$ cat src/rtl/sel_arbiter.sv
// Two-requester arbiter for a shared 2:1 selector with round-robin tie-break,
// a bounded hold time under contention, and a one-cycle gap between owners.
module sel_arbiter #(
    parameter int MAX_HOLD = 8,
    parameter int CNT_W    = 4
) (
    input  logic       CLK,
    input  logic       RST,
    input  logic       REQ_A,
    input  logic       REQ_B,
    input  logic       A,
    input  logic       B,
    output logic       SEL,
    output logic       Q,
    output logic       GNT_A,
    output logic       GNT_B,
    output logic       PREEMPT,
    output logic [1:0] DBG_STATE
);

    // Handshake: REQ_x is a level request sampled every edge; GNT_x rises the
    // cycle after the winning edge and stays high until REQ_x is sampled low
    // or the hold budget expires with the other side waiting.

    typedef enum logic [1:0] {
        IDLE  = 2'd0,
        OWN_A = 2'd1,
        OWN_B = 2'd2,
        GAP   = 2'd3
    } state_t;

    localparam logic [CNT_W-1:0] HOLD_LAST = CNT_W'(MAX_HOLD - 1);

    state_t           state_q, state_d;
    logic             sel_q, sel_d;
    logic             q_q, q_d;
    logic             gnt_a_q, gnt_a_d;
    logic             gnt_b_q, gnt_b_d;
    logic             preempt_q, preempt_d;
    logic             last_a_q, last_a_d;
    logic [CNT_W-1:0] cnt_q, cnt_d;

    always_comb begin
        state_d   = state_q;
        q_d       = q_q;
        cnt_d     = cnt_q;
        last_a_d  = last_a_q;
        preempt_d = 1'b0;

        case (state_q)
            IDLE, GAP: begin
                // On a tie, the side that was not served last wins
                if (REQ_A && (!REQ_B || !last_a_q)) begin
                    state_d  = OWN_A;
                    last_a_d = 1'b1;
                    cnt_d    = '0;
                end else if (REQ_B) begin
                    state_d  = OWN_B;
                    last_a_d = 1'b0;
                    cnt_d    = '0;
                end else begin
                    state_d  = IDLE;
                end
            end
            OWN_A: begin
                q_d = A;
                if (!REQ_A) begin
                    state_d = GAP;
                end else if (REQ_B && (cnt_q == HOLD_LAST)) begin
                    state_d   = GAP;
                    preempt_d = 1'b1;
                end else if (cnt_q != HOLD_LAST) begin
                    cnt_d = cnt_q + 1'b1;
                end
            end
            OWN_B: begin
                q_d = B;
                if (!REQ_B) begin
                    state_d = GAP;
                end else if (REQ_A && (cnt_q == HOLD_LAST)) begin
                    state_d   = GAP;
                    preempt_d = 1'b1;
                end else if (cnt_q != HOLD_LAST) begin
                    cnt_d = cnt_q + 1'b1;
                end
            end
            default: state_d = IDLE;
        endcase

        gnt_a_d = (state_d == OWN_A);
        gnt_b_d = (state_d == OWN_B);
        // Selector keeps pointing at the previous owner through IDLE and GAP
        if (state_d == OWN_A) begin
            sel_d = 1'b1;
        end else if (state_d == OWN_B) begin
            sel_d = 1'b0;
        end else begin
            sel_d = sel_q;
        end
    end

    always_ff @(posedge CLK) begin
        if (RST) begin
            state_q   <= IDLE;
            sel_q     <= 1'b0;
            q_q       <= 1'b0;
            gnt_a_q   <= 1'b0;
            gnt_b_q   <= 1'b0;
            preempt_q <= 1'b0;
            last_a_q  <= 1'b0;
            cnt_q     <= '0;
        end else begin
            state_q   <= state_d;
            sel_q     <= sel_d;
            q_q       <= q_d;
            gnt_a_q   <= gnt_a_d;
            gnt_b_q   <= gnt_b_d;
            preempt_q <= preempt_d;
            last_a_q  <= last_a_d;
            cnt_q     <= cnt_d;
        end
    end

    assign SEL       = sel_q;
    assign Q         = q_q;
    assign GNT_A     = gnt_a_q;
    assign GNT_B     = gnt_b_q;
    assign PREEMPT   = preempt_q;
    assign DBG_STATE = state_q;

endmodule
$ cat config.mk
export PLATFORM = ihp-sg13g2
export DESIGN_NAME = sel_arbiter
export DESIGN_NICKNAME = d
export VERILOG_FILES = /design/src/rtl/sel_arbiter.sv
export SDC_FILE = /design/constraint.sdc
export NUM_CORES = 1
export LEC_CHECK = 0
export ABC_CLOCK_PERIOD_IN_PS = 2700
export BUFFER_PORTS_ARGS = -buffer_cell sg13g2_buf_2
export CORE_AREA = 20 20 83 86
export CTS_CLUSTER_DIAMETER = 150
export DETAILED_ROUTE_END_ITERATION = 8
export DIE_AREA = 0 0 103 106
export SYNTH_ARGS = -nofsm -noshare
export SYNTH_HDL_FRONTEND = slang
export SYNTH_SLANG_ARGS = --single-unit
$ cat constraint.sdc
create_clock -name CLK -period 2.7 [get_ports CLK]
set_input_delay 0.54 -clock CLK [delete_from_list [all_inputs] [get_ports CLK]]
set_output_delay 0.54 -clock CLK [all_outputs]
set_load 0.02 [all_outputs]
Word level (Yosys, flattened, before mapping)
Cells that the tools add are included.
- register bits: 12
- bits of input ports: 6
- add/sub/neg operators: 1
- equality and inequality tests: 12
- mux-type cells: 25
- reduce and logical (&&, ||, !) cells: 13
- operators by type and width (cell ; count):
    $mux 4 ; 7
    $mux 2 ; 6
    $pmux 4 s3 ; 1
    $mux 1 ; 8
    $ne 2x2->1 const B ; 4
    $eq 2x2->1 const B ; 3
    $pmux 2 s3 ; 1
    $reduce_bool 2->1 ; 3
    $reduce_and 5->1 ; 1
    $add 4x1->4 const B ; 1
    $eq 2x1->1 const B ; 2
    $eq 4x3->1 const B ; 1
    $ne 4x3->1 const B ; 1
    $pmux 1 s2 ; 2
    $logic_and 1x1->1 ; 3
    $ne 3x3->1 const B ; 1
    $logic_not 1->1 ; 2
    $logic_not 2->1 ; 1
    $reduce_and 2->1 ; 1
    $reduce_or 2->1 ; 1
    $logic_or 1x1->1 ; 1

Depth between registers and ports, before layout
Gate-level depths: netlist of run 1.
- depth after elaboration: 8
- mapped depth: 5
- depth with buffers taken out: 5

Worst setup path before layout of run 1
Ideal clock, no wire load.
- path type: input port to flip-flop
- start: in REQ_A
- end: reg cnt_q[0]
- library setup time: 0.120 ns
- arrival time: 1.198 ns
- data required time: 2.580 ns
- setup slack: 1.382 ns
- stages on the path: 5
- cell sequence: buf_4 > o21ai_1 > a221oi_1 > mux2_2 > nor2_1
- cells in the longest elaborated chain, start to end: 3
- elaborated cells on any way between the ends: 8
- those cells by class: eq/ne (3); mux (2); reduce/logical (3)
- ends and longest elaborated chain (element ; RTL line ; source):
    start: declaration ; 9 ; input logic REQ_A,
    $logic_and 1x1->1 (on tied branches) ; 53, 80 ;
    $ne 3x3->1 (no line), or another cell as far along ; - ;
    $reduce_and 5->1 (no line) / $pmux 4 s3 (equally long branches) ; - ;
    end signal: assignment ; 120 ; cnt_q <= cnt_d;
    end: declaration ; 41 ; logic [CNT_W-1:0] cnt_q, cnt_d;
Several ways; a longest one is shown, not always the timed one.
A chain may end at the register's enable or synchronous reset.

Worst setup path after layout of run 1
Ends and elaborated chain as after synthesis.

==> reports/results.ini, run 1 <==
[timing]
skew_ns = 0.005557
maxSlewHeadroom_pct = 86.84
tightest_slew_ns = 0.3299
period_share_pct = 49.77
max_freq_mhz = 744.1
final.setup.tns_ns = 0
grt_setup_unrepaired = false
setup_viol = 0
drv_slew = 0
drv_fanout = 0
period_needed_ns = 1.344
hold_violations = 0

[critical_path]
crit_path_cell_trace = buf_2 -> buf_1 -> o21ai_1 -> a221oi_1 -> mux2_2 -> nor2_1
critical-path-top-delay-family = compound AO/OA/AOI/OAI gates
cpPeakStageDelay_ns = 0.30
arrival_ns = 1.40
cp_max_fo = 8
crit_slowest_cell = a221oi_1
end_kind = flip-flop
cp.required_ns = 2.76
critPathLaunchType = primary input
crit_buf_inv = 2
worstSetupPathType = primary input to flip-flop

[run]
max_cap_violations = 0

[layout]
drive_above_1_share_pct = 20.20
fillers = 255
layout_common_cells = buf_2, dfrbpq_1, tiehi
nets = 107
antenna_cells = 0
areaGrowthSynthToFinish_pct = 18.71
final_common_cell = buf_2
layoutNonFillerInstCount = 99

[outcome]
status = finished, final reports clean

[clock_network]
cts_root_buffer = buf_2
cts_tree = done
numClockSinks = 12
clock_latency_ns = 0.17
postCtsSetupBuffers = 0
cts_buffers = 3
clkTransAtPathRegs_ns = 0.07
cts_max_level = 1
cts_hold_buf = 0
cts_buffer_depth = 2
ctsResizeCount = 0

[routing]
firstDrtPassIters = 3
post_drt_via_cell_ratio = 5.515
wl_metal3_um = 993
routed_wl_mm = 1.956
drtAntennaViolNets = 0
drt_iter0_markers = 35
dr_wl_metal4_um = 23
top_layer = Metal4
drc = 0
drt-metal2-wl_um = 939
num_vias = 546
drt-wirelength-per-cell_um = 19.76

[floorplanning]
rows = 16
start_util_pct = 30.58
n_tap_cell = 0
die_h_um = 106
design.die.area_um2 = 10920
coreArea_um2 = 3774
die_x_um = 103
ios = 13

[power]
peakVddDrop_uv = 2310
powerDensity_nw_per_um2 = 274.9
p_leak_nw = 152.9

[grt]
grt-ovfl-total = 0
grt_first_pass_wirelength_mm = 3.312
antenna_found_initial = 0
grt_usage_pct = 2.871
grt_start_max_net_pins = 9
grt_pass1_vias = 604

[logic_synthesis]
synth-seq-cells = 12
syn_area_um2 = 1154
yosysWarnings = 1
syn_avg_cell_area_um2 = 16.03
synth_cell_types = 23
synth_seq_area_share_pct = 50.95
syn_inst = 72

[placed_design]
io_buffers = 12
place_congestion = 0.5072
placedCellCount = 96
place_hpwl_mm = 1.548

[worst_hold_path]
hold_path_class = flip-flop to flip-flop

synthesized netlist by cell type:
master	n	share of area [%]
and2_1	3	2.4
mux2_2	1	1.7
dfrbpq_1	12	51
nand2_2	1	0.94
nor2_2	1	0.94
nand3_1	2	1.6
nand2_1	5	3.1
nor2b_1	2	1.6
nor2b_2	1	1.1
buf_4	1	1.3
a21oi_1	5	3.9
a221oi_1	3	3.8
or4_1	1	1.3
o21ai_1	9	7.1
tiehi	1	0.63
nand2b_1	3	2.4
nor2_1	6	3.8
a21o_1	2	2.2
inv_1	7	3.3
a22oi_1	2	1.9
nand4_1	2	1.9
nand2b_2	1	1.3
and3_1	1	1.1
per-layer routing:
metal,up-vias,GRT usage (%)
Metal5,-,0
Metal4,0,0
Metal3,4,4.674
Metal2,240,7.172
Metal1,302,-
kinds of logic after synthesis:
family | after synthesis | share of synthesized area (%)
flip-flops | 12 | 50.95
buffers and inverters | 8 | 4.560
other | 1 | 0.6290
AND/OR/NAND/NOR | 29 | 23.27
multiplexers | 1 | 1.730
AO/OA/AOI/OAI | 21 | 18.86
worst paths after layout:
check                from       end  slack [ns]  depth (start not counted)
max reg2reg  DBG_STATE[1]       SEL        1.59                          5
min reg2reg      cnt_q[3]  cnt_q[3]        0.29                          2
min              cnt_q[3]  cnt_q[3]        0.29                          2
max                 REQ_A  cnt_q[0]        1.36                          6
worst register-to-register path: cells and delay by family, from the launching register on:
kind,cells,stage delay (ns)
flops,1,0.24
compound gates,3,0.42
simple gates,2,0.35
sequential cells by signal, summed over array words and instances, names as in the netlist:
signal and flops:
GNT_A 1, Q 1, PREEMPT 1, GNT_B 1, SEL 1, DBG_STATE 2
last_a_q 1, cnt_q 4
report_power, final:
part / switching, mW / internal, mW
Clock: 0.0358 / 0.0223
Combinational: 0.0341 / 0.0235
Sequential: 0.00546 / 0.255
cell type report:
class                           count  area (um2)  share of cell area (%)
Clock buffer                        3       27.22                   1.987
Inverter                            7       38.10                   2.781
Multi-Input combinational cell     51       506.2                   36.95
Sequential cell                    12       587.9                   42.91
Tie cell                           12       87.09                   6.358
Timing Repair Buffer               14       123.4                   9.007
stage by stage:
step,utilization [%],power [mW],hold slack (ns),worst slack [ns],area [um2]
2_1_floorplan,-,0.3044,0.2464,1.382,1234
3_3_place_gp,35.58,0.3223,0.2624,1.206,1343
3_5_place_dp,35.58,0.3231,0.2625,1.185,1343
4_1_cts,36.30,0.3794,0.2837,1.364,1370
5_1_grt,36.30,0.3946,0.3129,1.268,1370
6_report,36.30,0.3766,0.2864,1.356,1370
Power figures use the tool's default switching activity.
==> run 2, diff against run 1 <==
--- a/config.mk
+++ b/config.mk
@@ -5,7 +5,7 @@
 export SDC_FILE = /design/constraint.sdc
 export NUM_CORES = 1
 export LEC_CHECK = 0
-export ABC_CLOCK_PERIOD_IN_PS = 2700
+export ABC_CLOCK_PERIOD_IN_PS = 1300
 export BUFFER_PORTS_ARGS = -buffer_cell sg13g2_buf_2
 export CORE_AREA = 20 20 83 86
 export CTS_CLUSTER_DIAMETER = 150
==> constraint.sdc (replaced) <==
create_clock -name CLK -period 1.3 [get_ports CLK]
set_input_delay 0.26 -clock CLK [delete_from_list [all_inputs] [get_ports CLK]]
set_output_delay 0.26 -clock CLK [all_outputs]
set_load 0.02 [all_outputs]
==> run 2 against run 1 <==
Clock-buffer cell count unchanged. Combinational power increased by 110%. Utilization unchanged. Sequential power increased by 110%. Global-route usage about the same. First-iteration DRC count increased by 8.6%. Routed wire length increased by 2.4%.
==> reports/results.ini, run 2 (synthesis results as in run 1) <==
[outcome]
status = finished, final reports clean  ; unchanged

[timing]
setup_viol = 0  ; unchanged
hold_violations = 0  ; unchanged
grt_setup_unrepaired = false  ; unchanged
final.setup.tns_ns = 0  ; unchanged
whs_ns = 0.2584  ; was 0.2864 ns
drv_fanout = 0  ; unchanged
drv_slew = 0  ; unchanged
skew_ns = 0.003182  ; was 0.005557 ns
tightest_slew_ns = 0.3306  ; was 0.3299 ns
max_freq_mhz = 890.5
maxSlewHeadroom_pct = 86.82  ; was 86.84%
period_share_pct = 86.38
period_needed_ns = 1.123

[floorplanning]
design.die.area_um2 = 10920  ; unchanged
n_tap_cell = 0  ; unchanged
die_x_um = 103  ; unchanged
coreArea_um2 = 3774  ; unchanged
ios = 13  ; unchanged
rows = 16  ; unchanged
die_h_um = 106  ; unchanged
start_util_pct = 30.58  ; unchanged

[power]
powerDensity_nw_per_um2 = 570.9  ; was 274.9 nW/um2
p_int_mw = 0.6254  ; was 0.3010 mW
peakVddDrop_uv = 6100  ; was 2310 uV
switchingPower_mw = 0.1565  ; was 0.07538 mW
p_leak_nw = 153.7  ; was 152.9 nW
p_sw_share_pct = 20.01  ; was 20.02%
power.share.clock_pct = 15.2  ; was 15.5%
p_seq_share_pct = 69.2  ; about the same
pwr-share-comb_pct = 15.6  ; was 15.3%

[grt]
grt_first_pass_wirelength_mm = 3.304  ; was 3.312 mm
grt_pass1_vias = 568  ; was 604
grt_usage_pct = 2.832  ; was 2.871%
antenna_found_initial = 0  ; unchanged
grt-ovfl-total = 0  ; unchanged
grt_start_max_net_pins = 8  ; was 9

[routing]
drt-wirelength-per-cell_um = 20.22  ; was 19.76 um
drtAntennaViolNets = 0  ; unchanged
routed_wl_mm = 2.002  ; was 1.956 mm
num_vias = 575  ; was 546
drt_iter0_markers = 38  ; was 35
firstDrtPassIters = 4  ; was 3
post_drt_via_cell_ratio = 5.808  ; was 5.515
drc = 0  ; unchanged

[layout]
nets = 107  ; unchanged
antenna_cells = 0  ; unchanged
largest_reg_flops = 4  ; unchanged
utilization_pct = 36.30  ; unchanged
layoutNonFillerInstCount = 99  ; unchanged
areaGrowthSynthToFinish_pct = 18.71  ; unchanged
final_common_cell = buf_2  ; unchanged
top_register = cnt_q  ; unchanged
drive_above_1_share_pct = 20.20  ; unchanged
layout_common_cells = buf_2, dfrbpq_1, tiehi  ; unchanged

[critical_path]
rr_worst_depth = 5  ; unchanged
arrival_ns = 1.18  ; was 1.40 ns
cp.required_ns = 1.36  ; was 2.76 ns
critPathLaunchType = flip-flop  ; was primary input
crit_path_cell_trace = nor2b_2 -> o21ai_1 -> a221oi_1 -> nor2b_1 -> o21ai_1  ; was buf_2 -> buf_1 -> o21ai_1 -> a221oi_1 -> mux2_2 -> nor2_1
end_kind = flip-flop  ; unchanged
worstSetupPathType = flip-flop to flip-flop  ; was primary input to flip-flop
cpPeakStageDelay_ns = 0.26  ; was 0.30 ns
rrSetupSlack_ns = 0.18  ; was 1.59 ns
crit_top_cell = o21ai_1
crit_slowest_cell = a221oi_1  ; unchanged
cp_max_fo = 6  ; was 8

[clock_network]
cts_root_buffer = buf_2  ; unchanged
cts_hold_buf = 0  ; unchanged
postCtsSetupBuffers = 0  ; unchanged
numClockSinks = 12  ; unchanged
clkTransAtPathRegs_ns = 0.07  ; about the same
cts_tree = done  ; unchanged
ctsResizeCount = 0  ; unchanged
cts_buffers = 3  ; unchanged
cts_max_level = 1  ; unchanged
clock_latency_ns = 0.17  ; about the same
cts_buffer_depth = 2  ; unchanged

[worst_hold_path]
min_path_cells = 2  ; unchanged
hold_path_class = primary input to flip-flop  ; was flip-flop to flip-flop

[placed_design]
io_buffers = 12  ; unchanged
placedCellCount = 96  ; unchanged
place_hpwl_mm = 1.616  ; was 1.548 mm
place_congestion = 0.5077  ; was 0.5072

[run]
max_cap_violations = 0  ; unchanged

==> run 2: final cells by class <==
type | instances | area, um2
multi-input cells | 51 | 506.2
inverters | 7 | 38.10
tie cells | 12 | 87.09
fillers | 250 | 2404
flip-flops and latches | 12 | 587.9
repair buffers | 14 | 123.4
clock buffers | 3 | 27.22
==> run 2: power by group through the flow <==
stage | Sequential [mW] | Combinational [mW] | Clock (mW)
after detailed placement | 0.551 | 0.121 | 0
after global routing | 0.542 | 0.136 | 0.137
after CTS | 0.541 | 0.122 | 0.125
final | 0.541 | 0.122 | 0.119
after global placement | 0.551 | 0.118 | 0
after floorplan | 0.561 | 0.0715 | 0
==> run 2: worst paths after layout <==
kind / startpoint / to
setup reg to reg: DBG_STATE[1] / SEL
setup / recovery: DBG_STATE[1] / SEL
hold / removal: RST / cnt_q[0]
hold reg to reg: cnt_q[3] / cnt_q[3]
==> run 2: stage by stage <==
stage               setup WS [ns]  cell area (um2)  total power [mW]
floorplan                  0.2589             1234            0.6321
global placement           0.1620             1343            0.6686
detailed placement         0.1668             1343            0.6724
CTS                        0.1859             1370            0.7874
global route               0.1020             1370            0.8144
finish                     0.1770             1370            0.7820
==> run 2: worst max-delay path, delay by kind of cell (launching register included) <==
| kind | cells | cell delay [ns] |
|---|---|---|
| flops | 1 | 0.23 |
| simple gates | 2 | 0.36 |
| compound gates | 3 | 0.41 |
==> run 2: layer usage <==
metal	up-vias	part of all wire (%)	wire, um	global-route usage [%]
Metal1	303	-	-	-
Metal2	242	45	905	7.310
Metal3	30	48	969	4.444
Metal4	0	6.4	128	0
Metal5	-	0	0	0
==> run 3, diff against run 2 <==
--- a/config.mk
+++ b/config.mk
@@ -11,6 +11,7 @@
 export CTS_CLUSTER_DIAMETER = 150
 export DETAILED_ROUTE_END_ITERATION = 8
 export DIE_AREA = 0 0 103 106
+export REMOVE_ABC_BUFFERS = 1
 export SYNTH_ARGS = -nofsm -noshare
 export SYNTH_HDL_FRONTEND = slang
 export SYNTH_SLANG_ARGS = --single-unit
==> run 3 against run 2 <==
Clock skew shrank 0.0027 ns. Sequential power about the same. Sequential share of layout area down 0.23 points. Non-clock buffer count increased by 1. First-iteration DRC count up 24%. Final cell count up 1.0%. Combinational power about the same. Die area unchanged. Via count shrank 3.7%. Critical endpoint unchanged.
==> reports/results.ini, run 3 (synthesis results as in run 1) <==
[outcome]
status = finished, final reports clean  ; unchanged

[placed_design]
place_hpwl_mm = 1.505  ; was 1.616 mm
placedCellCount = 97  ; was 96
place_congestion = 0.5028  ; was 0.5077
io_buffers = 12  ; unchanged

[power]
p_int_mw = 0.6264  ; was 0.6254 mW
pwr-share-comb_pct = 15.5  ; was 15.6%
p_seq_share_pct = 69.6  ; was 69.2%
switchingPower_mw = 0.1523  ; was 0.1565 mW
power.share.clock_pct = 14.9  ; was 15.2%
powerDensity_nw_per_um2 = 565.6  ; was 570.9 nW/um2
p_sw_share_pct = 19.55  ; was 20.01%
peakVddDrop_uv = 3063  ; was 6100 uV
p_leak_nw = 153.8  ; was 153.7 nW

[clock_network]
cts_tree = done  ; unchanged
clock_latency_ns = 0.16  ; was 0.17 ns
clkTransAtPathRegs_ns = 0.06  ; was 0.07 ns
postCtsSetupBuffers = 0  ; unchanged
numClockSinks = 12  ; unchanged
cts_buffers = 3  ; unchanged
cts_buffer_depth = 2  ; unchanged
ctsResizeCount = 0  ; unchanged
cts_root_buffer = buf_2  ; unchanged
cts_hold_buf = 0  ; unchanged
cts_max_level = 1  ; unchanged

[floorplanning]
design.die.area_um2 = 10920  ; unchanged
coreArea_um2 = 3774  ; unchanged
die_h_um = 106  ; unchanged
die_x_um = 103  ; unchanged
n_tap_cell = 0  ; unchanged
rows = 16  ; unchanged
start_util_pct = 30.58  ; unchanged
ios = 13  ; unchanged

[timing]
period_needed_ns = 1.156  ; was 1.123 ns
final.setup.tns_ns = 0  ; unchanged
setup_viol = 0  ; unchanged
grt_setup_unrepaired = false  ; unchanged
drv_fanout = 0  ; unchanged
maxSlewHeadroom_pct = 87.17  ; was 86.82%
max_freq_mhz = 864.9  ; was 890.5 MHz
tightest_slew_ns = 0.3218  ; was 0.3306 ns
drv_slew = 0  ; unchanged
hold_violations = 0  ; unchanged
skew_ns = 0.0005202  ; was 0.003182 ns
period_share_pct = 88.94  ; was 86.38%

[grt]
grt_pass1_vias = 552  ; was 568
grt_start_max_net_pins = 8  ; unchanged
antenna_found_initial = 0  ; unchanged
grt_first_pass_wirelength_mm = 3.096  ; was 3.304 mm
grt_usage_pct = 2.659  ; was 2.832%
grt-ovfl-total = 0  ; unchanged

[layout]
largest_reg_flops = 4  ; unchanged
final_common_cell = buf_2  ; unchanged
antenna_cells = 0  ; unchanged
nets = 108  ; was 107
top_register = cnt_q  ; unchanged
areaGrowthSynthToFinish_pct = 19.34  ; was 18.71%
layout_common_cells = buf_2, dfrbpq_1, tiehi  ; unchanged
drive_above_1_share_pct = 20.00  ; was 20.20%
layoutNonFillerInstCount = 100  ; was 99

[routing]
num_vias = 554  ; was 575
drc = 0  ; unchanged
post_drt_via_cell_ratio = 5.540  ; was 5.808
drtAntennaViolNets = 0  ; unchanged
drt_iter0_markers = 47  ; was 38
firstDrtPassIters = 4  ; unchanged
drt-wirelength-per-cell_um = 18.94  ; was 20.22 um
routed_wl_mm = 1.894  ; was 2.002 mm

[critical_path]
cp.required_ns = 1.35  ; was 1.36 ns
critPathLaunchType = flip-flop  ; unchanged
regToRegStartpoint = DBG_STATE[1]  ; unchanged
worstSetupStartpoint = DBG_STATE[1]  ; unchanged
arrival_ns = 1.21  ; was 1.18 ns
end_kind = flip-flop  ; unchanged
worstSetupPathType = flip-flop to flip-flop  ; unchanged
cp_max_fo = 6  ; unchanged

[run]
max_cap_violations = 0  ; unchanged

[worst_hold_path]
hold_path_class = primary input to flip-flop  ; unchanged
worstHoldStart = RST  ; unchanged

run 3: changes by cell type in the layout (fill, tap and decap cells not counted), sizes merged:
cell | before | now
buf | 17 | 18
run 3: per-layer routing:
metal / wire length [um] / share of wire [%] / track usage, %
Metal5: 4 / 0.21 / 0
Metal4: 32 / 1.7 / 0
Metal2: 974 / 51 / 6.483
Metal3: 883 / 47 / 4.444
run 3: final timing paths:
check        slack [ns]  depth (start not counted)       end
max                0.14                          5       SEL
max reg2reg        0.14                          5       SEL
min                0.27                          2  cnt_q[1]
min reg2reg        0.28                          2  cnt_q[3]
run 3: stage by stage:
step / hold WS (ns) / power, mW / area (um2) / worst slack, ns / utilization [%]
final: 0.2653 / 0.7789 / 1377 / 0.1438 / 36.49
after global routing: 0.2715 / 0.8112 / 1377 / 0.06598 / 36.49
after CTS: 0.2611 / 0.7864 / 1377 / 0.1421 / 36.49
after detailed placement: 0.2624 / 0.6725 / 1350 / 0.1307 / 35.77
after global placement: 0.2582 / 0.6708 / 1350 / 0.1662 / 35.77
after floorplan: 0.2464 / 0.6292 / 1219 / 0.2589 / -
run 3: cell type report:
class | instances | area, um2
Clock buffer | 3 | 27.22
Fill cell | 249 | 2397
Inverter | 7 | 38.10
Multi-Input combinational cell | 51 | 506.2
Sequential cell | 12 | 587.9
Tie cell | 12 | 87.09
Timing Repair Buffer | 15 | 130.6
run 3: worst max-delay path: stages (launching register included):
cell and delay (ns):
dfrbpq_1 0.23, nor2b_2 0.19, o21ai_1 0.10, a221oi_1 0.29
nor2b_1 0.17, o21ai_1 0.07
run 3: power groups by stage:
stage               clock, mW  sequential (mW)  combinational, mW
finish                  0.116            0.542              0.121
global route            0.135            0.543              0.133
CTS                     0.124            0.542              0.121
detailed placement          0            0.552              0.121
global placement            0            0.551              0.120
floorplan                   0            0.561             0.0686
